The PDK used here is IHP SG13G2 with a modified .lib file: the timing, capacitance and power values were changed, while the .lef, .gds and wire RC files are unchanged. All results below are for the modified .lib, and differ from what the original PDK gives.

File: config.mk
export PLATFORM = ihp-sg13g2
export DESIGN_NAME = cle_probe_initiator_flat
export DESIGN_NICKNAME = d
export VERILOG_FILES = /design/src/rtl/cle_probe_initiator_if.sv /design/src/rtl/cle_probe_initiator.sv /design/src/flat_wrapper.sv
export SDC_FILE = /design/constraint.sdc
export NUM_CORES = 1
export LEC_CHECK = 0
export BUFFER_PORTS_ARGS = -buffer_cell sg13g2_buf_2
export CAP_MARGIN = 10
export CORE_ASPECT_RATIO = 1.2
export CORE_MARGIN = 22
export CORE_UTILIZATION = 29
export DETAILED_ROUTE_END_ITERATION = 10
export GPL_TIMING_DRIVEN = 0
export LIB_FILES = /design/modified/sg13g2_stdcell_typ_1p20V_25C.lib
export RECOVER_POWER = 50
export SETUP_SLACK_MARGIN = 0.15
export SLEW_MARGIN = 20
export SYNTH_ARGS = -nofsm -noshare
export SYNTH_HDL_FRONTEND = slang
export SYNTH_SLANG_ARGS = --single-unit
File: constraint.sdc
create_clock -name clk -period 3 [get_ports clk]
set_input_delay 0.3 -clock clk [delete_from_list [all_inputs] [get_ports clk]]
set_output_delay 0.3 -clock clk [all_outputs]
set_load 0.05 [all_outputs]
File: src/rtl/cle_probe_initiator_if.sv
// rtl/cle_probe_initiator_if.sv - CLE16 key-window bus pins between initiator and key PAL
interface cle_probe_initiator_if;
  logic       sser;
  logic       ba13;
  logic       ba12;
  logic [3:0] ba_nib;
  logic       br_w;
  logic       sdrd;
  logic       sdrd_alt;

  modport master (
    output sser, ba13, ba12, ba_nib, br_w,
    input  sdrd, sdrd_alt
  );

  modport slave (
    input  sser, ba13, ba12, ba_nib, br_w,
    output sdrd, sdrd_alt
  );
endinterface

File: src/rtl/cle_probe_initiator.sv
// rtl/cle_probe_initiator.sv - replays nibble read strobes into the CLE16 key window and checks the response word
module cle_probe_initiator #(
  parameter int NSTEP     = 16,
  parameter int SETUP_CYC = 2,
  parameter int RECOV_CYC = 1
) (
  input  logic                 clk,
  input  logic                 rst_n,
  input  logic                 start,
  input  logic                 abort,
  input  logic [4*NSTEP-1:0]   seq,
  input  logic [NSTEP-1:0]     expect_word,
  cle_probe_initiator_if.master bus,
  output logic                 busy,
  output logic                 done,
  output logic                 pass,
  output logic [NSTEP-1:0]     rsp
);

  localparam int SW = (NSTEP > 1) ? $clog2(NSTEP) : 1;

  typedef enum logic [2:0] {
    S_IDLE,
    S_SETUP,
    S_STROBE,
    S_RECOV,
    S_DONE
  } state_t;

  state_t           state;
  state_t           state_nxt;
  logic [SW-1:0]    step;
  logic [SW-1:0]    step_nxt;
  logic [3:0]       cyc;
  logic [4*NSTEP-1:0] seq_q;
  logic [NSTEP-1:0] exp_q;
  logic             phase_end;
  logic             last_step;
  logic [3:0]       nib_src;

  logic             sser_d;
  logic             ba13_d;
  logic             ba12_d;
  logic [3:0]       nib_d;
  logic             busy_d;
  logic             done_d;

  // Phase timer end: SETUP and RECOV each last a programmed number of cycles
  always_comb begin
    phase_end = 1'b0;
    last_step = (step == SW'(NSTEP - 1));
    case (state)
      S_SETUP: phase_end = (cyc == 4'(SETUP_CYC - 1));
      S_RECOV: phase_end = (cyc == 4'(RECOV_CYC - 1));
      default: phase_end = 1'b0;
    endcase
  end

  // State register
  always_ff @(posedge clk or negedge rst_n) begin
    if (!rst_n) begin
      state <= S_IDLE;
    end else begin
      state <= state_nxt;
    end
  end

  // Next-state logic; abort beats everything, including a same-cycle start
  always_comb begin
    state_nxt = state;
    case (state)
      S_IDLE: begin
        if (start && !abort) state_nxt = S_SETUP;
      end
      S_SETUP: begin
        if (abort)          state_nxt = S_IDLE;
        else if (phase_end) state_nxt = S_STROBE;
      end
      S_STROBE: begin
        state_nxt = abort ? S_IDLE : S_RECOV;
      end
      S_RECOV: begin
        if (abort)          state_nxt = S_IDLE;
        else if (phase_end) state_nxt = last_step ? S_DONE : S_SETUP;
      end
      S_DONE: begin
        state_nxt = S_IDLE;
      end
      default: state_nxt = S_IDLE;
    endcase
  end

  // Step index for the coming cycle, so the nibble can be registered together with the state
  always_comb begin
    step_nxt = step;
    if (state == S_IDLE && state_nxt == S_SETUP) begin
      step_nxt = '0;
    end else if (state == S_RECOV && state_nxt == S_SETUP) begin
      step_nxt = step + SW'(1);
    end
  end

  // Output decode from the next state; the flops below make every pin registered
  always_comb begin
    sser_d  = 1'b1;
    ba13_d  = 1'b1;
    ba12_d  = 1'b0;
    nib_d   = 4'h0;
    busy_d  = 1'b0;
    done_d  = 1'b0;
    // seq_q is not loaded yet on the start edge, so step 0 comes straight from the input
    nib_src = (state == S_IDLE) ? seq[3:0] : seq_q[{step_nxt, 2'b00} +: 4];
    case (state_nxt)
      S_SETUP, S_STROBE, S_RECOV: begin
        ba13_d = 1'b0;
        ba12_d = 1'b1;
        nib_d  = nib_src;
        busy_d = 1'b1;
        sser_d = (state_nxt != S_STROBE);
      end
      S_DONE: begin
        done_d = 1'b1;
      end
      default: begin
        sser_d = 1'b1;
      end
    endcase
  end

  // Registered bus pins and status; reset parks the bus immediately
  always_ff @(posedge clk or negedge rst_n) begin
    if (!rst_n) begin
      bus.sser   <= 1'b1;
      bus.ba13   <= 1'b1;
      bus.ba12   <= 1'b0;
      bus.ba_nib <= 4'h0;
      bus.br_w   <= 1'b1;
      busy       <= 1'b0;
      done       <= 1'b0;
    end else begin
      bus.sser   <= sser_d;
      bus.ba13   <= ba13_d;
      bus.ba12   <= ba12_d;
      bus.ba_nib <= nib_d;
      bus.br_w   <= 1'b1;
      busy       <= busy_d;
      done       <= done_d;
    end
  end

  // Run datapath: latch the program, time phases, capture the key bit at the end of STROBE
  always_ff @(posedge clk or negedge rst_n) begin
    if (!rst_n) begin
      step  <= '0;
      cyc   <= 4'h0;
      seq_q <= '0;
      exp_q <= '0;
      rsp   <= '0;
      pass  <= 1'b0;
    end else begin
      step <= step_nxt;
      cyc  <= (state_nxt != state) ? 4'h0 : cyc + 4'h1;
      if (state == S_IDLE && state_nxt == S_SETUP) begin
        seq_q <= seq;
        exp_q <= expect_word;
        rsp   <= '0;
        pass  <= 1'b0;
      end
      if (state == S_STROBE && state_nxt == S_RECOV) begin
        rsp[step] <= bus.sdrd | bus.sdrd_alt;
      end
      if (state_nxt == S_DONE) begin
        pass <= (rsp == exp_q);
      end
      if (abort && state != S_IDLE) begin
        pass <= 1'b0;
      end
    end
  end

endmodule

File: src/flat_wrapper.sv
// flat-port wrapper written by rule: the top's interface ports become plain ports
module cle_probe_initiator_flat 
#(
  parameter int NSTEP     = 16,
  parameter int SETUP_CYC = 2,
  parameter int RECOV_CYC = 1
)
  (clk, rst_n, start, abort, seq, expect_word, busy, done, pass, rsp, bus_sser, bus_ba13, bus_ba12, bus_ba_nib, bus_br_w, bus_sdrd, bus_sdrd_alt);
  cle_probe_initiator_if bus_i ();
  input  logic clk;
  input  logic rst_n;
  input  logic start;
  input  logic abort;
  input  logic [4*NSTEP-1:0] seq;
  input  logic [NSTEP-1:0] expect_word;
  output logic busy;
  output logic done;
  output logic pass;
  output logic [NSTEP-1:0] rsp;
  output wire logic [$bits(bus_i.sser)-1:0] bus_sser;
  output wire logic [$bits(bus_i.ba13)-1:0] bus_ba13;
  output wire logic [$bits(bus_i.ba12)-1:0] bus_ba12;
  output wire logic [$bits(bus_i.ba_nib)-1:0] bus_ba_nib;
  output wire logic [$bits(bus_i.br_w)-1:0] bus_br_w;
  input wire logic [$bits(bus_i.sdrd)-1:0] bus_sdrd;
  input wire logic [$bits(bus_i.sdrd_alt)-1:0] bus_sdrd_alt;
  assign bus_sser = bus_i.sser;
  assign bus_ba13 = bus_i.ba13;
  assign bus_ba12 = bus_i.ba12;
  assign bus_ba_nib = bus_i.ba_nib;
  assign bus_br_w = bus_i.br_w;
  assign bus_i.sdrd = bus_sdrd;
  assign bus_i.sdrd_alt = bus_sdrd_alt;
  cle_probe_initiator #(.NSTEP(NSTEP), .SETUP_CYC(SETUP_CYC), .RECOV_CYC(RECOV_CYC)) u_core (.clk(clk), .rst_n(rst_n), .start(start), .abort(abort), .seq(seq), .expect_word(expect_word), .bus(bus_i), .busy(busy), .done(done), .pass(pass), .rsp(rsp));
endmodule
File: ihp-sg13g2_excerpts/config.mk
# Excerpt of ihp-sg13g2/config.mk
# The design's config.mk overrides what is set with ?=.
export DONT_USE_CELLS += \
sg13g2_lgcp_1 \
sg13g2_sighold \
sg13g2_slgcp_1 \
sg13g2_dfrbp_2
export IO_PLACER_V ?= Metal2
export IO_PLACER_H ?= Metal3
export CORE_MARGIN ?= 17.5
export PLACE_DENSITY ?= 0.65
export MIN_ROUTING_LAYER    ?= Metal2
export MAX_ROUTING_LAYER    ?= Metal5
File: ihp-sg13g2_excerpts/tech.lef
# Excerpt of ihp-sg13g2/lef/sg13g2_tech.lef
LAYER Metal1
  TYPE ROUTING ;
  DIRECTION HORIZONTAL ;
  PITCH 0.42 ;
  WIDTH 0.16 ;
END Metal1
LAYER Metal2
  TYPE ROUTING ;
  DIRECTION VERTICAL ;
  PITCH 0.48 ;
  WIDTH 0.20 ;
END Metal2
LAYER Metal3
  TYPE ROUTING ;
  DIRECTION HORIZONTAL ;
  PITCH 0.42 ;
  WIDTH 0.20 ;
END Metal3
LAYER Metal4
  TYPE ROUTING ;
  DIRECTION VERTICAL ;
  PITCH 0.48 ;
  WIDTH 0.20 ;
END Metal4
LAYER Metal5
  TYPE ROUTING ;
  DIRECTION HORIZONTAL ;
  PITCH 0.42 ;
  WIDTH 0.20 ;
END Metal5
# Excerpt of ihp-sg13g2/lef/sg13g2_stdcell.lef
SITE CoreSite
  CLASS CORE ;
  SIZE 0.48 BY 3.78 ;
END CoreSite
File: ihp-sg13g2_excerpts/setRC.tcl
# Excerpt of ihp-sg13g2/setRC.tcl
# Resistance in kohm and capacitance in pF, per um of wire. Final timing uses extracted values instead.
set_layer_rc -layer Metal2 -resistance 2.53519E-03 -capacitance 1.69121E-04
set_layer_rc -layer Metal3 -resistance 1.54329E-03 -capacitance 1.82832E-04
set_layer_rc -layer Metal4 -resistance 6.31424E-04 -capacitance 1.66454E-04
set_layer_rc -layer Metal5 -resistance 6.84051E-04 -capacitance 8.57431E-05
set_wire_rc -signal -resistance 2.07259E-03 -capacitance 1.73072E-04
set_wire_rc -clock -resistance 2.48603E-03 -capacitance 1.44812E-04
File: ihp-sg13g2_excerpts/modified/cells.lib
/* modified .lib (not the original values) */
/* Excerpt of the modified library that the flow read. Cells: for some kinds of gate, the type with
   the most instances after synthesis of the first run. Some cells of the worst setup path after
   layout of the first run are included. Some of that path's arcs have their delay table, with only
   the index points near the path's slews and loads. Where several tables fit an arc's edges, the
   slowest sets its delay; tables that set no delay on this path are left out. The other tables are
   samples, cut to their first index points. Everything else is left out. */
/* /design/modified/sg13g2_stdcell_typ_1p20V_25C.lib (modified) */
library (sg13g2_stdcell_typ_1p20V_25C) {
  delay_model : table_lookup;
  capacitive_load_unit (1,pf);
  leakage_power_unit : "1pW";
  time_unit : "1ns";
  voltage_unit : "1V";
  nom_voltage : 1.2;
  power_lut_template (POWER_7x7ds1) {
    variable_1 : input_transition_time;
    variable_2 : total_output_net_capacitance;
  }
  lu_table_template (TIMING_DELAY_7x7ds1) {
    variable_1 : input_net_transition;
    variable_2 : total_output_net_capacitance;
  }
  power_lut_template (passive_POWER_7x1ds1) {
    variable_1 : input_transition_time;
  }
  cell (sg13g2_a21o_1) {
    area : 12.7008;
    pin (X) {
      direction : "output";
      function : "((A1*A2)+B1)";
      timing () {
        related_pin : "A1";
        timing_sense : positive_unate;
        timing_type : combinational;
        when : "!B1";
        cell_rise (TIMING_DELAY_7x7ds1) {
          index_1 ("0.0186, 0.0966");
          index_2 ("0.001, 0.0234");
          values ( \
            "0.0856148, 0.160548", \
            "0.123642, 0.198707" \
          );
        }
      }
    }
    pin (A1) {
      direction : "input";
      capacitance : 0.00285346;
    }
    pin (A2) {
      direction : "input";
      capacitance : 0.00294771;
    }
    pin (B1) {
      direction : "input";
      capacitance : 0.00276321;
    }
  }
  cell (sg13g2_a21oi_1) {
    area : 9.072;
    cell_leakage_power : 219.796;
    pin (Y) {
      direction : "output";
      function : "!((A1*A2)+B1)";
    }
    pin (A1) {
      direction : "input";
      capacitance : 0.00316462;
    }
    pin (A2) {
      direction : "input";
      capacitance : 0.00320196;
    }
    pin (B1) {
      direction : "input";
      capacitance : 0.0030222;
    }
  }
  cell (sg13g2_and2_1) {
    area : 9.072;
    cell_leakage_power : 268.34;
    pin (X) {
      direction : "output";
      function : "(A*B)";
      timing () {
        related_pin : "A";
        timing_sense : positive_unate;
        timing_type : combinational;
        cell_rise (TIMING_DELAY_7x7ds1) {
          index_1 ("0.0186, 0.0966");
          index_2 ("0.001, 0.0234, 0.039");
          values ( \
            "0.0590048, 0.120223, 0.159119", \
            "0.0876536, 0.149738, 0.188566" \
          );
        }
      }
    }
    pin (A) {
      direction : "input";
      capacitance : 0.00300022;
    }
    pin (B) {
      direction : "input";
      capacitance : 0.00299262;
    }
  }
  cell (sg13g2_buf_1) {
    area : 7.2576;
    cell_leakage_power : 302.269;
    pin (X) {
      direction : "output";
      function : "A";
      timing () {
        related_pin : "A";
        timing_sense : positive_unate;
        timing_type : combinational;
        cell_rise (TIMING_DELAY_7x7ds1) {
          index_1 ("0.0186, 0.0966");
          index_2 ("0.039, 0.0648");
          values ( \
            "0.144591, 0.210045", \
            "0.175516, 0.240868" \
          );
        }
      }
    }
    pin (A) {
      direction : "input";
      capacitance : 0.00276134;
    }
  }
  cell (sg13g2_dfrbpq_1) {
    area : 48.9888;
    cell_leakage_power : 1225.24;
    pin (Q) {
      direction : "output";
      function : "IQ";
      timing () {
        related_pin : "CLK";
        timing_sense : non_unate;
        timing_type : rising_edge;
        cell_rise (TIMING_DELAY_7x7ds1) {
          index_1 ("0.0186, 0.0966");
          index_2 ("0.0234, 0.039");
          values ( \
            "0.217125, 0.259575", \
            "0.254508, 0.297071" \
          );
        }
      }
    }
    pin (CLK) {
      direction : "input";
      capacitance : 0.00329592;
      internal_power () {
        rise_power (passive_POWER_7x1ds1) {
          index_1 ("0.0186, 0.0966");
          values ( \
            "0.0111573, 0.0107671" \
          );
        }
      }
    }
    pin (D) {
      direction : "input";
      capacitance : 0.00168935;
    }
    pin (RESET_B) {
      direction : "input";
      capacitance : 0.00605313;
    }
    ff (IQ,IQN) {
      clear : "RESET_B'";
      clocked_on : "CLK";
      next_state : "D";
    }
  }
  cell (sg13g2_inv_1) {
    area : 5.4432;
    cell_leakage_power : 116.556;
    pin (Y) {
      direction : "output";
      function : "!(A)";
      timing () {
        related_pin : "A";
        timing_sense : negative_unate;
        timing_type : combinational;
        cell_rise (TIMING_DELAY_7x7ds1) {
          index_1 ("0.0186, 0.0966");
          index_2 ("0.001, 0.0234");
          values ( \
            "0.0308471, 0.127345", \
            "0.0597501, 0.191068" \
          );
        }
      }
    }
    pin (A) {
      direction : "input";
      capacitance : 0.00318287;
    }
  }
  cell (sg13g2_mux2_1) {
    area : 18.144;
    cell_leakage_power : 633.091;
    pin (X) {
      direction : "output";
      function : "(!S*A0)+(S*A1)";
      timing () {
        related_pin : "A0";
        timing_sense : positive_unate;
        timing_type : combinational;
        cell_rise (TIMING_DELAY_7x7ds1) {
          index_1 ("0.0186, 0.0966, 0.174");
          index_2 ("0.001, 0.0234, 0.039");
          values ( \
            "0.0894269, 0.169364, 0.21961", \
            "0.129626, 0.209939, 0.260294", \
            "0.156981, 0.238305, 0.288822" \
          );
        }
      }
      internal_power () {
        related_pin : "S";
        rise_power (POWER_7x7ds1) {
          index_1 ("0.0186, 0.0966");
          index_2 ("0.001, 0.0234");
          values ( \
            "0.00925831, 0.00964652", \
            "0.00916514, 0.00953366" \
          );
        }
      }
    }
    pin (A0) {
      direction : "input";
      capacitance : 0.00300299;
    }
    pin (A1) {
      direction : "input";
      capacitance : 0.00311538;
    }
    pin (S) {
      direction : "input";
      capacitance : 0.00545433;
    }
  }
  cell (sg13g2_nand2_1) {
    area : 7.2576;
    cell_leakage_power : 142.992;
    pin (Y) {
      direction : "output";
      function : "!(A*B)";
    }
    pin (A) {
      direction : "input";
      capacitance : 0.00268391;
    }
    pin (B) {
      direction : "input";
      capacitance : 0.00276965;
    }
  }
  cell (sg13g2_nand3_1) {
    area : 9.072;
    pin (Y) {
      direction : "output";
      function : "!(A*B*C)";
      timing () {
        related_pin : "C";
        timing_sense : negative_unate;
        timing_type : combinational;
        cell_fall (TIMING_DELAY_7x7ds1) {
          index_1 ("0.0966, 0.174, 0.3294, 0.6408");
          index_2 ("0.001, 0.0234, 0.039");
          values ( \
            "0.093669, 0.252852, 0.358426", \
            "0.112875, 0.282707, 0.389671", \
            "0.139271, 0.333835, 0.446961", \
            "0.173714, 0.418518, 0.545145" \
          );
        }
      }
    }
    pin (A) {
      direction : "input";
      capacitance : 0.00267819;
    }
    pin (B) {
      direction : "input";
      capacitance : 0.00279883;
    }
    pin (C) {
      direction : "input";
      capacitance : 0.00277063;
    }
  }
  cell (sg13g2_nor2_1) {
    area : 7.2576;
    cell_leakage_power : 178.286;
    pin (Y) {
      direction : "output";
      function : "!(A+B)";
    }
    pin (A) {
      direction : "input";
      capacitance : 0.00322312;
    }
    pin (B) {
      direction : "input";
      capacitance : 0.0030942;
    }
  }
  cell (sg13g2_nor4_2) {
    area : 21.7728;
    pin (Y) {
      direction : "output";
      function : "!(A+B+C+D)";
      timing () {
        related_pin : "D";
        timing_sense : negative_unate;
        timing_type : combinational;
        cell_rise (TIMING_DELAY_7x7ds1) {
          index_1 ("0.174, 0.3294");
          index_2 ("0.001, 0.0468, 0.078");
          values ( \
            "0.156615, 0.589254, 0.867121", \
            "0.194113, 0.675585, 0.955103" \
          );
        }
      }
    }
    pin (A) {
      direction : "input";
      capacitance : 0.00610441;
    }
    pin (B) {
      direction : "input";
      capacitance : 0.00606019;
    }
    pin (C) {
      direction : "input";
      capacitance : 0.00601238;
    }
    pin (D) {
      direction : "input";
      capacitance : 0.00586601;
    }
  }
  cell (sg13g2_o21ai_1) {
    area : 9.072;
    cell_leakage_power : 282.407;
    pin (Y) {
      direction : "output";
      function : "!((A1+A2)*B1)";
      timing () {
        related_pin : "A2";
        timing_sense : negative_unate;
        timing_type : combinational;
        cell_fall (TIMING_DELAY_7x7ds1) {
          index_1 ("0.0186, 0.0966");
          index_2 ("0.001, 0.0234, 0.039");
          values ( \
            "0.033424, 0.113622, 0.168181", \
            "0.0531808, 0.14343, 0.198693" \
          );
        }
      }
      internal_power () {
        related_pin : "B1";
        rise_power (POWER_7x7ds1) {
          index_1 ("0.0186, 0.0966");
          index_2 ("0.001, 0.0234, 0.039");
          values ( \
            "0.00150174, 0.00195714, 0.00195038", \
            "0.00136574, 0.00174785, 0.0017824" \
          );
        }
      }
    }
    pin (A1) {
      direction : "input";
      capacitance : 0.00306811;
    }
    pin (A2) {
      direction : "input";
      capacitance : 0.00303995;
    }
    pin (B1) {
      direction : "input";
      capacitance : 0.00292076;
    }
  }
  cell (sg13g2_or2_1) {
    area : 9.072;
    cell_leakage_power : 166.598;
    pin (X) {
      direction : "output";
      function : "(A+B)";
      timing () {
        related_pin : "A";
        timing_sense : positive_unate;
        timing_type : combinational;
        cell_rise (TIMING_DELAY_7x7ds1) {
          index_1 ("0.0186, 0.0966");
          index_2 ("0.001, 0.0234");
          values ( \
            "0.043966, 0.095426", \
            "0.0729537, 0.124822" \
          );
        }
      }
    }
    pin (A) {
      direction : "input";
      capacitance : 0.00298719;
    }
    pin (B) {
      direction : "input";
      capacitance : 0.00277952;
    }
  }
  cell (sg13g2_tiehi) {
    area : 7.2576;
    cell_leakage_power : 112.648;
    pin (L_HI) {
      direction : "output";
      function : "1";
    }
  }
  cell (sg13g2_xnor2_1) {
    area : 14.5152;
    cell_leakage_power : 362.267;
    pin (Y) {
      direction : "output";
      function : "!(A^B)";
      timing () {
        related_pin : "A";
        timing_sense : non_unate;
        timing_type : combinational;
        cell_rise (TIMING_DELAY_7x7ds1) {
          index_1 ("0.0186, 0.0966");
          index_2 ("0.001, 0.0234, 0.039");
          values ( \
            "0.0652753, 0.223698, 0.331616", \
            "0.0983254, 0.2623, 0.370655" \
          );
        }
      }
    }
    pin (A) {
      direction : "input";
      capacitance : 0.00668993;
    }
    pin (B) {
      direction : "input";
      capacitance : 0.00605509;
    }
  }
}
(results with the modified .lib)
* Word-level counts from Yosys, hierarchy flattened
Cells that the tools add are included.
** Word-level totals
- Register bits :: 116
- Bits of input ports :: 86
** Operators by class
- Eq/ne operators :: 12
- Bitwise gates (word level) :: 1
- Order comparisons :: 2
- Shifts and indexed selects :: 1
- Multiplexer cells :: 26
- Add/subtract/negate cells :: 2
- Reductions and logical operators :: 12
** Operators with widths (number)
- $shiftx 64x7->4 :: 1
- $mux 16 :: 2
- $mux 4 :: 5
- $mux 3 :: 6
- $bwmux 16 :: 1
- $eq 16x16->1 :: 1
- $eq 3x2->1 const B :: 4
- $pmux 3 s4 :: 1
- $add 4x1->4 const B :: 2
- $mux 1 :: 8
- $eq 3x1->1 const B :: 2
- $logic_and 1x1->1 :: 6
- $reduce_bool 3->1 :: 2
- $lt 4x5->1 const B :: 1
- $demux 1 s4 :: 1
- $eq 4x1->1 const B :: 1
- $eq 4x4->1 const B :: 1
- $ge 4x1->1 const B :: 1
- $logic_not 4->1 :: 1
- $eq 3x3->1 const B :: 1
- $logic_not 3->1 :: 1
- $ne 3x2->1 const B :: 1
- $ne 3x3->1 :: 1
- $reduce_or 3->1 :: 1
- 4 further kinds :: 4

* Longest topological paths before layout
Gate-level depths: netlist of the first run.
- Depth in word-level cells :: 12
- Depth in mapped cells :: 13
- Depth with buffers taken out :: 10

* Worst setup path before layout of the first run
OpenSTA, ideal clock, no wires.
- Kind :: register -> register
- Start :: reg u_core.done (netlist name)
- End :: reg u_core.bus.ba_nib[1] (netlist name)
- Library setup time :: 0.147 ns
- Arrival time :: 1.729 ns
- Stages on the path, launching flop included :: 10
- Required time :: 2.853 ns
- Slack :: 1.124 ns
- Cell sequence :: dfrbpq_1 -> nor2_1 -> nand2_2 -> nor4_2 -> buf_8 -> nor3_1 -> a21oi_1 -> mux4_1 -> a221oi_1 -> nor4_2

* Worst setup path after layout of the first run
- Start :: reg u_core.state[0]
- End :: reg u_core.bus.ba_nib[2] (netlist name)
** Between the ends
- Word-level cells in the longest chain between the ends :: 12
** RTL lines
- from (decl) :: line cle_probe_initiator.sv:30 : state_t state;
- from (signal assigned) :: line cle_probe_initiator.sv:64 : state <= state_nxt;
- $eq 3x2->1 / $eq 3x1->1 (equally long branches) :: line cle_probe_initiator.sv:52, cle_probe_initiator.sv:71, cle_probe_initiator.sv:98
- $pmux 1 s2 :: line cle_probe_initiator.sv:52 : case (state)
- $mux 3 (on tied branches) :: line cle_probe_initiator.sv:84, cle_probe_initiator.sv:77
- $mux 3 (on tied branches) :: line cle_probe_initiator.sv:83, cle_probe_initiator.sv:76
- $pmux 3 s4 :: line cle_probe_initiator.sv:71 : case (state)
- $eq 3x1->1 :: line cle_probe_initiator.sv:96, cle_probe_initiator.sv:98, cle_probe_initiator.sv:113
- $logic_and 1x1->1 :: line cle_probe_initiator.sv:98 : end else if (state == S_RECOV && state_nxt == S_SETUP) begin
- $mux 4 :: line cle_probe_initiator.sv:98
- $mux 4 :: line cle_probe_initiator.sv:96 : if (state == S_IDLE && state_nxt == S_SETUP) begin
- $shiftx 64x7->4 :: line cle_probe_initiator.sv:112 : nib_src = (state == S_IDLE) ? seq[3:0] : seq_q[{step_nxt, 2'b00} +: 4];
- $mux 4 :: line cle_probe_initiator.sv:112
- $mux 4 * :: line cle_probe_initiator.sv:113 : case (state_nxt)
- via u_core.nib_d[2] :: line cle_probe_initiator.sv:44 : logic [3:0] nib_d;
Mark *: on every way through the listed nets, which the timed path passes. The rest lies on a longest branch.
A chain may end at the register's enable or synchronous reset.

* The excerpt's cells in the synthesized netlist of the first run
** Instances and area
- dfrbpq_1 :: number 115, total area 5633.7 um^2
- nand2_1 :: number 92, total area 667.7 um^2
- mux2_1 :: number 77, total area 1397.1 um^2
- o21ai_1 :: number 75, total area 680.4 um^2
- nor2_1 :: number 44, total area 319.3 um^2
- buf_1 :: number 32, total area 232.2 um^2
- inv_1 :: number 29, total area 157.9 um^2
- a21oi_1 :: number 25, total area 226.8 um^2
- xnor2_1 :: number 17, total area 246.8 um^2
- nand3_1 :: number 16, total area 145.2 um^2
- and2_1 :: number 9, total area 81.6 um^2
- a21o_1 :: number 3, total area 38.1 um^2
- or2_1 :: number 3, total area 27.2 um^2
- nor4_2 :: number 2, total area 43.5 um^2
- tiehi :: number 1, total area 7.3 um^2
- types not in the excerpt (25) :: number 133, total area 1545.6 um^2
- all cells :: number 673, total area 11450.4 um^2

* Cell delays on the worst setup path of the routed design of the first run
Extracted parasitics: loads include the wires, and delays are computed at the effective capacitance, not at the whole load.
** Launch
- Kind :: register -> register
- Clock arrival at the launching flip-flop :: 0.3677 ns
** Arc by arc
- dfrbpq_1 :: pins CLK to Q, edge in and out rise to rise, input wire delay 0.0000 ns, input slew 0.0226 ns, output load 0.0275 pF, arc delay 0.2301 ns, arrival at the output 0.5978 ns
- nor2b_1 :: pins B_N to Y, edge in and out rise to rise, input wire delay 0.0003 ns, input slew 0.1150 ns, output load 0.0115 pF, arc delay 0.2586 ns, arrival at the output 0.8567 ns
- nand3_1 :: pins C to Y, edge in and out rise to fall, input wire delay 0.0000 ns, input slew 0.1785 ns, output load 0.0221 pF, arc delay 0.2742 ns, arrival at the output 1.1309 ns
- nor4_2 :: pins D to Y, edge in and out fall to rise, input wire delay 0.0003 ns, input slew 0.2360 ns, output load 0.0170 pF, arc delay 0.3292 ns, arrival at the output 1.4604 ns
- buf_8 :: pins A to X, edge in and out rise to rise, input wire delay 0.0001 ns, input slew 0.3346 ns, output load 0.0242 pF, arc delay 0.1498 ns, arrival at the output 1.6102 ns
- buf_1 :: pins A to X, edge in and out rise to rise, input wire delay 0.0002 ns, input slew 0.0361 ns, output load 0.0588 pF, arc delay 0.2004 ns, arrival at the output 1.8109 ns
- buf_8 :: pins A to X, edge in and out rise to rise, input wire delay 0.0024 ns, input slew 0.2217 ns, output load 0.0128 pF, arc delay 0.1220 ns, arrival at the output 1.9352 ns
- buf_1 :: pins A to X, edge in and out rise to rise, input wire delay 0.0000 ns, input slew 0.0272 ns, output load 0.0524 pF, arc delay 0.1816 ns, arrival at the output 2.1169 ns
- nor3_1 :: pins C to Y, edge in and out rise to fall, input wire delay 0.0011 ns, input slew 0.1985 ns, output load 0.0043 pF, arc delay 0.1153 ns, arrival at the output 2.2333 ns
- o21ai_1 :: pins A1 to Y, edge in and out fall to rise, input wire delay 0.0000 ns, input slew 0.0866 ns, output load 0.0076 pF, arc delay 0.1181 ns, arrival at the output 2.3514 ns
- a21o_1 :: pins A1 to X, edge in and out rise to rise, input wire delay 0.0001 ns, input slew 0.0958 ns, output load 0.0051 pF, arc delay 0.1370 ns, arrival at the output 2.4885 ns
- o21ai_1 :: pins A2 to Y, edge in and out rise to fall, input wire delay 0.0000 ns, input slew 0.0392 ns, output load 0.0067 pF, arc delay 0.0596 ns, arrival at the output 2.5482 ns
- nor4_2 :: pins A to Y, edge in and out fall to rise, input wire delay 0.0000 ns, input slew 0.0669 ns, output load 0.0150 pF, arc delay 0.3161 ns, arrival at the output 2.8643 ns
** End of the path
- Arrival time :: 2.8648 ns
- Required time :: 3.1530 ns
- Slack :: 0.2883 ns

(results with the modified .lib)
==> results of run 1 <==
## cells in the final DEF, fill, tap and decap left out, drive strengths merged, types with 9 or more instances in the layout
master	instances
a21oi	27
a221oi	12
and2	9
buf	285
dfrbpq	115
dlygate4sd3	13
inv	32
mux2	77
nand2	94
nand3	16
nand3b	12
nand4	13
nor2	46
nor3	31
o21ai	75
xnor2	17
## worst max-delay path by stage
stage,to,cells past startpoint
3_5_place_dp,u_core.bus.ba_nib[2]$_DFF_PN0_,13
4_1_cts,u_core.bus.ba_nib[2]$_DFF_PN0_,12
5_1_grt,u_core.bus.ba_nib[2]$_DFF_PN0_,12
6_report,u_core.bus.ba_nib[2]$_DFF_PN0_,12
3_3_place_gp,u_core.bus.ba_nib[2]$_DFF_PN0_,11
2_1_floorplan,u_core.bus.ba_nib[1]$_DFF_PN0_,9
## state kept, by name, indices dropped and copies added, names as in the netlist
register,count
u_core.seq_q,64
u_core.pass,1
u_core.rsp,16
u_core.bus.ba_nib,4
u_core.step,4
u_core.bus.ba12,1
u_core.bus.ba13,1
u_core.cyc,4
u_core.state,2
u_core.exp_q,16
u_core.bus.sser,1
u_core.done,1
## layout make-up
type	count	area (µm²)
tie cells	1	7.26
flip-flops and latches	115	5630
clock buffers	62	1620
fillers	2468	24300
plain buffers	51	445
inverters	32	194
repair buffers	185	1630
multi-input cells	474	5190
## power by group through the flow
stage	clock (mW)	combinational (mW)	sequential [mW]
after floorplan	0	0.874	3.12
after global placement	0	1.23	3.16
after detailed placement	0	1.29	3.17
after CTS	3.07	1.30	3.15
after global routing	3.17	1.42	3.20
final	3.05	1.30	3.15
## cell families (layout without fill, tap and decap cells)
group	after synthesis	after routing	synth area share (%)
AND/OR/NAND/NOR	252	252	19.2
other	1	1	0.0634
multiplexers	79	79	12.9
XOR/XNOR	19	19	2.41
AO/OA/AOI/OAI	124	124	10.7
buffers and inverters	83	330	5.58
flip-flops	115	115	49.2
## worst register-to-register path: stages (launching register included)
cell and delay (ns):
dfrbpq_1 0.23, nor2b_1 0.26, nand3_1 0.27, nor4_2 0.33
buf_8 0.15, buf_1 0.20, buf_8 0.12, buf_1 0.18
nor3_1 0.12, o21ai_1 0.12, a21o_1 0.14, o21ai_1 0.06
nor4_2 0.32
## what timing repair did
item,CTS,global route
endpoints found under the hold margin,0,13
endpoints found under the setup margin,0,17
resized for setup,0,2
hold buffers,0,13
## per-layer routing
metal | vias to the layer above | track usage [%] | part of all wire, % | wire [µm]
Metal1 | 2927 | - | - | -
Metal2 | 2672 | 16.9 | 49 | 15100
Metal3 | 239 | 11.4 | 46 | 14200
Metal4 | 2 | 0.388 | 5.8 | 1800
Metal5 | - | 0 | 0.023 | 7
==> qor.csv, run 1 <==
stage;metric;value;unit
run_status;status;finished, violations left;
run_status;failing checks;max-fanout violations;
worst_setup_path;Crit-path slowest cell;nor4_2;
sta;fmax;369;MHz
logic_synthesis;Cell variety after synth;40;
worst_setup_path;Worst setup SP type;flip-flop;
logic_synthesis;Top FF cell, synth;dfrbpq_1;
global_route;largest net degree at the start of global routing;17;
worst_hold_path;worst min path class;input port to flip-flop;
logic_synthesis;flop and latch count out of synthesis;115;
worst_hold_path;worst hold stages;3;
route;DR WL/cell;33.8;µm
worst_setup_path;R2R depth;12;
sta;PnR worst setup slack;0.288;ns
job;Max-Cap Viols;0;
worst_setup_path;critical path fanouts, max;8;
worst_setup_path;r2r endpoint;u_core.bus.ba_nib[2]$_DFF_PN0_;
worst_setup_path;CP max stage delay;0.33;ns
sta;Worst Skew;0.0276;ns
route;vias after detailed routing;5840;
clock_tree;CTS Buf Count;49;
floorplanning;num rows;57;
layout;Util after Layout;37.8;%
worst_setup_path;Data required, critical path;3.15;ns
clock_tree;H-tree levels;5;
logic_synthesis;leading area contributor after synthesis;dfrbpq_1;
power_and_ir_drop;Net Sw Frac;21.9;%
place;Inst Count DP;845;
worst_setup_path;worst r2r src;u_core.state[0]$_DFF_PN0_;
logic_synthesis;Warnings, synthesis;1;
clock_tree;Skew-Pair Late Insertion Delay;0.38;ns
route;DRC viols;0;
power_and_ir_drop;P per Cell Area;509;nW/µm²
sta;Pins Over Slew Limit;0;
sta;max-fanout violation count;1;
layout;nets;995;
clock_tree;CTS tree;built;
place;HPWL reported at the end of detailed placement;24.5;mm
clock_tree;clk buf depth;3;
clock_tree;CTS sink count;115;
logic_synthesis;Mapped Nets;759;
worst_setup_path;Arr. time, crit path;2.86;ns
route;post-route antenna net violation count;0;
route;DR pass1 iterations;5;
route;final WL;31.1;mm
power_and_ir_drop;Combinational Power Share;17.3;%
sta;Hold Vio Cnt, Final;0;
layout;area grow syn2layout;28.6;%
floorplanning;starting density of the core;29.4;%
sta;Setup-failing EPs final;0;
sta;Tmin final;2.71;ns
floorplanning;Die Y;262;µm
global_route;first-pass GRT wire length;45.0;mm
logic_synthesis;cell area after synthesis;11500;µm²
layout;fin area;14700;µm²
global_route;GRT overflow;0;
layout;Finished Layout Cells;920;
logic_synthesis;post-synthesis instance total;673;
worst_setup_path;worst-path cell chain;nor2b_1, nand3_1, nor4_2, buf_8, buf_1, buf_8, buf_1, nor3_1, o21ai_1, a21o_1, o21ai_1, nor4_2;
worst_setup_path;Setup Crit Path Kind;flip-flop to flip-flop;
sta;RSZ-0062 raised after global routing;no;
floorplanning;die area;59000;µm²
worst_setup_path;Setup crit start;u_core.state[0]$_DFF_PN0_;
clock_tree;Reg clk slew, reported paths;0.02;ns
place;Port Buffer Count;111;
layout;share of cells above drive strength 1;20.8;%
floorplanning;Ports;113;
logic_synthesis;most common cell in the netlist;dfrbpq_1;
sta;total negative slack;0;ns
power_and_ir_drop;Internal Power;5.85;mW
place;Place WS;0.227;ns
worst_hold_path;hold path endpoint;u_core.seq_q[60]$_DFFE_PN0P_;
sta;Worst-Margin Slew;0.567;ns
layout;ANT cells;0;
power_and_ir_drop;Switch Pwr;1.64;mW
logic_synthesis;Synth area leaders;dfrbpq_1 (49%), mux2_1 (12%), o21ai_1 (5.9%), nand2_1 (5.8%), nor2_1 (2.8%);
power_and_ir_drop;Tot Pwr;7.49;mW
place;Final Wtd Congestion;0.533;
place;Area after DPL;12900;µm²
global_route;vias in the first global route;5897;
sta;Slew headroom;77.4;%
floorplanning;chip width;225;µm
worst_hold_path;Worst Hold Launch;seq[60];
sta;hold slack;0.0872;ns
power_and_ir_drop;Peak VDD IR;6.47;mV
logic_synthesis;sequential share of the synthesized area;49.2;%
power_and_ir_drop;Clock Power Share;40.7;%
worst_setup_path;endpoint class of the critical path;flip-flop;
worst_setup_path;delay-heaviest family, CP;simple AND/OR/NAND/NOR gates;
global_route;gr usage total;7.04;%
floorplanning;core region area;39000;µm²
power_and_ir_drop;Seq pwr share;42.0;%
worst_setup_path;WP buf/inv;4;
route;vias per cell;6.35;
logic_synthesis;syn avg cell area;17.0;µm²
floorplanning;tap cells;0;
clock_tree;post-CTS setup buffer count;0;
worst_setup_path;flop2flop setup slack;0.29;ns
logic_synthesis;synth cell count leaders;dfrbpq_1 (115), nand2_1 (92), mux2_1 (77);
clock_tree;Root Buffer;buf_8;
power_and_ir_drop;Lkg Pwr;3240;nW
global_route;initial antenna violation count;0;
sta;Final Cycle Share;90.4;%
logic_synthesis;post-synth top area share;49.2;%
route;drt initial violations;311;
(Power assumes the default switching activity.)
==> run 2, diff against run 1 <==
--- a/config.mk
+++ b/config.mk
@@ -7,3 +7,3 @@
 export LEC_CHECK = 0
-export BUFFER_PORTS_ARGS = -buffer_cell sg13g2_buf_2
+export BUFFER_PORTS_ARGS = -buffer_cell sg13g2_buf_1
 export CAP_MARGIN = 10
==> constraint.sdc (replaced) <==
create_clock -name clk -period 3 [get_ports clk]
set_input_delay 0.6 -clock clk [delete_from_list [all_inputs] [get_ports clk]]
set_output_delay 0.6 -clock clk [all_outputs]
set_load 0.05 [all_outputs]
(results with the modified .lib)
==> qor.csv, run 2 (synthesized netlist as in run 1, its figures left out) <==
stage;metric;value;unit;change
sta;max-fanout violation count;1;;unchanged
route;drt initial violations;421;;+35%
layout;commonest non-fill, non-tap cell in the layout;buf_1;;
floorplanning;core region area;39000;µm²;unchanged
power_and_ir_drop;Tot Pwr;7.46;mW;-0.41%
sta;fmax;377;MHz;+2.3%
place;Final Wtd Congestion;0.533;;about the same
worst_setup_path;Data required, critical path;3.24;ns;+0.09 ns
layout;nets;983;;-1.2%
sta;total negative slack;0;ns;unchanged
layout;Finished Layout Cells;908;;-1.3%
job;Max-Cap Viols;0;;unchanged
place;Place WS;-0.115;ns;-0.342 ns
floorplanning;tap cells;0;;unchanged
sta;PnR worst setup slack;0.350;ns;+0.0614 ns
clock_tree;H-tree levels;5;;unchanged
sta;Hold Vio Cnt, Final;0;;unchanged
route;DRC viols;0;;unchanged
clock_tree;Root Buffer;buf_8;;
sta;Slew headroom;77.6;%;+0.20 points
power_and_ir_drop;Lkg Pwr;3260;nW;+0.71%
route;final WL;31.1;mm;about the same
sta;Pins Over Slew Limit;0;;unchanged
route;DR WL/cell;34.2;µm;+1.4%
worst_setup_path;Setup Crit Path Kind;input port to flip-flop;;
floorplanning;Die Y;262;µm;unchanged
run_status;status;finished, violations left;;
layout;most frequent cells in the layout;buf_1 (205), dfrbpq_1 (115), nand2_1 (92), mux2_1 (77), o21ai_1 (75);;
clock_tree;Skew-Pair Late Insertion Delay;0.36;ns;-0.02 ns
route;vias after detailed routing;5734;;-1.8%
sta;Worst Skew;0.00583;ns;-0.0218 ns
run_status;failing checks;max-fanout violations;;
route;Metal4 wire length;1.52;mm;-15%
global_route;initial antenna violation count;0;;unchanged
clock_tree;CTS tree;built;;
worst_setup_path;Arr. time, crit path;2.89;ns;+0.03 ns
floorplanning;die area;59000;µm²;unchanged
global_route;gr usage total;7.07;%;+0.031 points
layout;fin area;14300;µm²;-2.6%
clock_tree;Reg clk slew, reported paths;0.02;ns;about the same
floorplanning;starting density of the core;29.4;%;unchanged
global_route;vias in the first global route;5917;;+0.34%
floorplanning;chip width;225;µm;unchanged
layout;share of cells above drive strength 1;10.5;%;-10 points
layout;ANT cells;0;;unchanged
worst_setup_path;critical path fanouts, max;8;;unchanged
clock_tree;post-CTS setup buffer count;0;;unchanged
floorplanning;Ports;113;;unchanged
floorplanning;num rows;57;;unchanged
clock_tree;CTS Buf Count;49;;unchanged
sta;Setup-failing EPs final;0;;unchanged
route;DRT Metal2 WL;15.5;mm;+2.4%
place;HPWL reported at the end of detailed placement;24.8;mm;+1.1%
place;Area after DPL;12700;µm²;-1.5%
sta;Final Cycle Share;88.3;%;-2.0 points
clock_tree;CTS sink count;115;;unchanged
sta;RSZ-0062 raised after global routing;yes;;
clock_tree;clk buf depth;3;;unchanged
worst_setup_path;endpoint class of the critical path;flip-flop;;
place;Port Buffer Count;111;;unchanged
layout;Largest regs;u_core.seq_q x64, u_core.exp_q x16, u_core.rsp x16;;
power_and_ir_drop;P per Cell Area;520;nW/µm²;+2.2%
layout;Most flops, register;u_core.seq_q;;
route;DR pass1 iterations;4;;-1
global_route;largest net degree at the start of global routing;17;;unchanged
route;post-route antenna net violation count;0;;unchanged
route;routed wl Metal3;14.1;mm;-0.57%
layout;Largest register FFs;64;;unchanged
sta;Tmin final;2.65;ns;-0.0614 ns
place;Inst Count DP;846;;+0.12%
sta;Worst-Margin Slew;0.562;ns;-0.00508 ns
route;vias per cell;6.31;;-0.52%
layout;area grow syn2layout;25.3;%;
worst_setup_path;Worst setup SP type;input port;;
global_route;first-pass GRT wire length;45.4;mm;+0.82%
global_route;GRT overflow;0;;unchanged
power_and_ir_drop;Peak VDD IR;5.35;mV;-17%
worst_hold_path;worst min path class;flip-flop to flip-flop;;
-- run 2: where the power goes --
part	switching (mW)	total (mW)	internal, mW
Combinational	0.646	1.27	0.623
Sequential	0.264	3.15	2.89
Clock	0.727	3.04	2.31
-- run 2: layout make-up --
| class | count | area [µm²] |
|---|---|---|
| Buffer | 51 | 445 |
| Clock buffer | 62 | 1620 |
| Fill cell | 2461 | 24600 |
| Inverter | 32 | 194 |
| Multi-Input combinational cell | 474 | 5190 |
| Sequential cell | 115 | 5630 |
| Tie cell | 1 | 7.26 |
| Timing Repair Buffer | 173 | 1260 |
-- run 2: per-layer routing --
layer   part of all wire (%)  vias up  track usage (%)
Metal1                     -     2893                -
Metal2                    50     2615             17.4
Metal3                    45      224             11.4
Metal4                   4.9        2            0.127
Metal5                 0.068        -                0
-- run 2: path summary, 6_finish.rpt --
| kind | startpoint | slack [ns] | to | cells past startpoint |
|---|---|---|---|---|
| min in group asynchronous | rst_n | 0.76 | u_core.seq_q[26]$_DFFE_PN0P_ | 3 |
| hold / removal | u_core.seq_q[2]$_DFFE_PN0P_ | 0.31 | u_core.seq_q[2]$_DFFE_PN0P_ | 2 |
| setup reg to reg | u_core.state[0]$_DFF_PN0_ | 0.36 | u_core.bus.ba_nib[2]$_DFF_PN0_ | 11 |
| hold reg to reg | u_core.seq_q[2]$_DFFE_PN0P_ | 0.31 | u_core.seq_q[2]$_DFFE_PN0P_ | 2 |
| max in group asynchronous | rst_n | 1.61 | u_core.exp_q[14]$_DFFE_PN0P_ | 6 |
| setup / recovery | abort | 0.35 | u_core.seq_q[20]$_DFFE_PN0P_ | 13 |
-- run 2: metrics by stage --
step	hold slack [ns]	util [%]
after floorplan	0.275	-
after global placement	0.296	31.4
after detailed placement	0.303	32.6
after CTS	0.311	36.7
after global routing	0.330	36.8
final	0.311	36.8
-- run 2: worst max-delay path, stage by stage --
cell	delay, ns
buf_1	0.08
nor3_2	0.21
and2_1	0.13
buf_1	0.13
buf_4	0.13
buf_1	0.19
buf_2	0.15
buf_1	0.18
buf_2	0.12
buf_1	0.14
buf_1	0.23
buf_1	0.32
mux2_1	0.26
-- run 2: timing repair --
action                                  in CTS  in global routing
endpoints found under the setup margin       0                 24
resized for setup                            0                  2
hold buffers                                 0                  0
endpoints found under the hold margin        0                  0
==> run 3, diff against run 2 <==
- PLACE_DENSITY: unset -> 0.46
(results with the modified .lib)
==> qor.csv, run 3 (synthesized netlist as in run 1, its figures left out) <==
stage;metric;value;unit;change
route;post-route antenna net violation count;0;;unchanged
clock_tree;clk buf depth;3;;unchanged
sta;Slew headroom;75.3;%;-2.3 points
worst_setup_path;R2R depth;12;;+1
layout;nets;979;;-0.41%
route;DR WL/cell;36.0;µm;+5.3%
route;DRT Metal2 WL;15.7;mm;+1.6%
global_route;initial antenna violation count;0;;unchanged
sta;fmax;378;MHz;+0.18%
sta;Tmin final;2.65;ns;-0.00485 ns
floorplanning;num rows;57;;unchanged
global_route;largest net degree at the start of global routing;17;;unchanged
sta;Worst-Margin Slew;0.620;ns;+0.0580 ns
layout;share of cells above drive strength 1;10.7;%;+0.27 points
layout;most frequent cells in the layout;buf_1 (198), dfrbpq_1 (115), nand2_1 (92), mux2_1 (77), o21ai_1 (75);;
worst_setup_path;Data required, critical path;3.25;ns;about the same
floorplanning;core region area;39000;µm²;unchanged
worst_setup_path;CP max stage delay;0.32;ns;about the same
place;Area after DPL;12700;µm²;-0.28%
layout;Util after Layout;36.7;%;-0.074 points
sta;Pins Over Slew Limit;0;;unchanged
worst_hold_path;worst min path class;flip-flop to flip-flop;;
worst_hold_path;worst hold stages;2;;unchanged
sta;max-fanout violation count;2;;+1
floorplanning;Die Y;262;µm;unchanged
layout;Largest regs;u_core.seq_q x64, u_core.exp_q x16, u_core.rsp x16;;
layout;area grow syn2layout;25.0;%;
power_and_ir_drop;P per Cell Area;521;nW/µm²;about the same
clock_tree;H-tree levels;5;;unchanged
sta;Setup-failing EPs final;0;;unchanged
route;final WL;32.6;mm;+4.8%
worst_setup_path;critical path fanouts, max;8;;unchanged
sta;RSZ-0062 raised after global routing;no;;
place;Inst Count DP;841;;-0.59%
global_route;GRT overflow;0;;unchanged
floorplanning;chip width;225;µm;unchanged
global_route;first-pass GRT wire length;47.5;mm;+4.6%
worst_setup_path;delay-heaviest family, CP;buffers and inverters;;
floorplanning;Ports;113;;unchanged
sta;Hold Vio Cnt, Final;0;;unchanged
worst_setup_path;Worst setup SP type;input port;;
clock_tree;cts hold-fix bufs;0;;unchanged
global_route;gr usage total;7.49;%;+0.42 points
worst_setup_path;WP buf/inv;10;;unchanged
sta;hold slack;0.311;ns;-0.000115 ns
route;drt initial violations;319;;-24%
clock_tree;CTS sink count;115;;unchanged
route;vias after detailed routing;5714;;-0.35%
layout;commonest non-fill, non-tap cell in the layout;buf_1;;
floorplanning;tap cells;0;;unchanged
layout;Finished Layout Cells;904;;-0.44%
clock_tree;Reg clk slew, reported paths;0.02;ns;about the same
sta;Worst Skew;0.0252;ns;+0.0194 ns
power_and_ir_drop;Tot Pwr;7.45;mW;-0.11%
worst_setup_path;endpoint class of the critical path;flip-flop;;
clock_tree;Skew-Pair Late Insertion Delay;0.38;ns;+0.02 ns
route;Metal4 wire length;1.50;mm;-1.7%
layout;ANT cells;0;;unchanged
place;HPWL reported at the end of detailed placement;26.0;mm;+4.7%
place;Port Buffer Count;111;;unchanged
layout;Fillers;2524;;+2.6%
power_and_ir_drop;Peak VDD IR;9.83;mV;+84%
route;routed wl Metal3;15.3;mm;+9.0%
clock_tree;Root Buffer;buf_8;;
clock_tree;CTS tree;built;;
worst_setup_path;worst-path cell chain;buf_1, nor3_2, and2_1, buf_1, buf_4, buf_1, buf_2, buf_1, buf_2, buf_1, buf_1, buf_1, mux2_1;;
run_status;failing checks;max-fanout violations;;
route;DRC viols;0;;unchanged
run_status;status;finished, violations left;;
clock_tree;CTS Buf Count;49;;unchanged
floorplanning;starting density of the core;29.4;%;unchanged
job;Max-Cap Viols;0;;unchanged
power_and_ir_drop;Lkg Pwr;3240;nW;-0.71%
layout;fin area;14300;µm²;-0.20%
worst_setup_path;CP Depth;13;;unchanged
floorplanning;die area;59000;µm²;unchanged
route;DR pass1 iterations;4;;unchanged
route;max layer used;Metal5;;
sta;Final Cycle Share;88.2;%;-0.16 points
place;Final Wtd Congestion;0.536;;+0.53%
worst_setup_path;CP dominant cell by count;buf_1;;
worst_setup_path;Setup Crit Path Kind;input port to flip-flop;;
worst_setup_path;Crit-path slowest cell;buf_1;;
layout;Largest register FFs;64;;unchanged
global_route;vias in the first global route;6048;;+2.2%
layout;Most flops, register;u_core.seq_q;;
worst_setup_path;Arr. time, crit path;2.89;ns;about the same
route;vias per cell;6.32;;about the same
run 3: cell types whose count changed in the layout (fill, tap and decap cells not counted), sizes merged:
cell,previous run,this run
buf,286,282
run 3: layout make-up:
class                   instances  area (µm²)  share of cell area [%]
plain buffers                  51         443                    3.09
clock buffers                  62        1620                    11.3
inverters                      32         194                    1.36
multi-input cells             474        5180                    36.2
flip-flops and latches        115        5630                    39.4
tie cells                       1        7.26                  0.0507
repair buffers                169        1230                    8.62
run 3: power breakdown:
part	switching [mW]	total, mW	internal (mW)
registers	0.257	3.14	2.89
clock network	0.728	3.05	2.31
logic	0.644	1.27	0.621
run 3: per-stage QoR:
stage | setup TNS (ns) | setup slack, ns
after floorplan | 0 | 0.909
after global placement | -90.61 | -0.841
after detailed placement | -6.12 | -0.303
after CTS | 0 | 0.218
after global routing | 0 | 0.108
final | 0 | 0.354
run 3: routing by layer:
layer / global-route usage [%] / vias to the layer above
Metal1: - / 2883
Metal2: 17.6 / 2669
Metal3: 12.5 / 160
Metal4: 0.388 / 2
Metal5: 0 / -
run 3: repair_timing:
action	in CTS	in global routing
gates resized for setup	1	4
setup endpoints to repair	8	38
setup buffers	0	1
pin swaps	0	1
run 3: final timing paths:
check                                          startpoint                           end  slack, ns
worst max-delay path                                abort  u_core.exp_q[13]$_DFFE_PN0P_       0.35
worst min register to register    u_core.pass$_DFFE_PN0P_       u_core.pass$_DFFE_PN0P_       0.31
min in group asynchronous                           rst_n   u_core.exp_q[5]$_DFFE_PN0P_       0.65
worst max register to register  u_core.state[1]$_DFF_PN0_  u_core.exp_q[13]$_DFFE_PN0P_       0.37
worst min-delay path              u_core.pass$_DFFE_PN0P_       u_core.pass$_DFFE_PN0P_       0.31
max in group asynchronous                           rst_n  u_core.seq_q[15]$_DFFE_PN0P_       1.46
run 3: worst min-delay path: cells and delay by family, from the launching register on:
| kind | cells | cell delay [ns] |
|---|---|---|
| and+or+nand+nor | 1 | 0.05 |
| AOI/OAI and AO/OA | 1 | 0.04 |
| DFF | 1 | 0.18 |
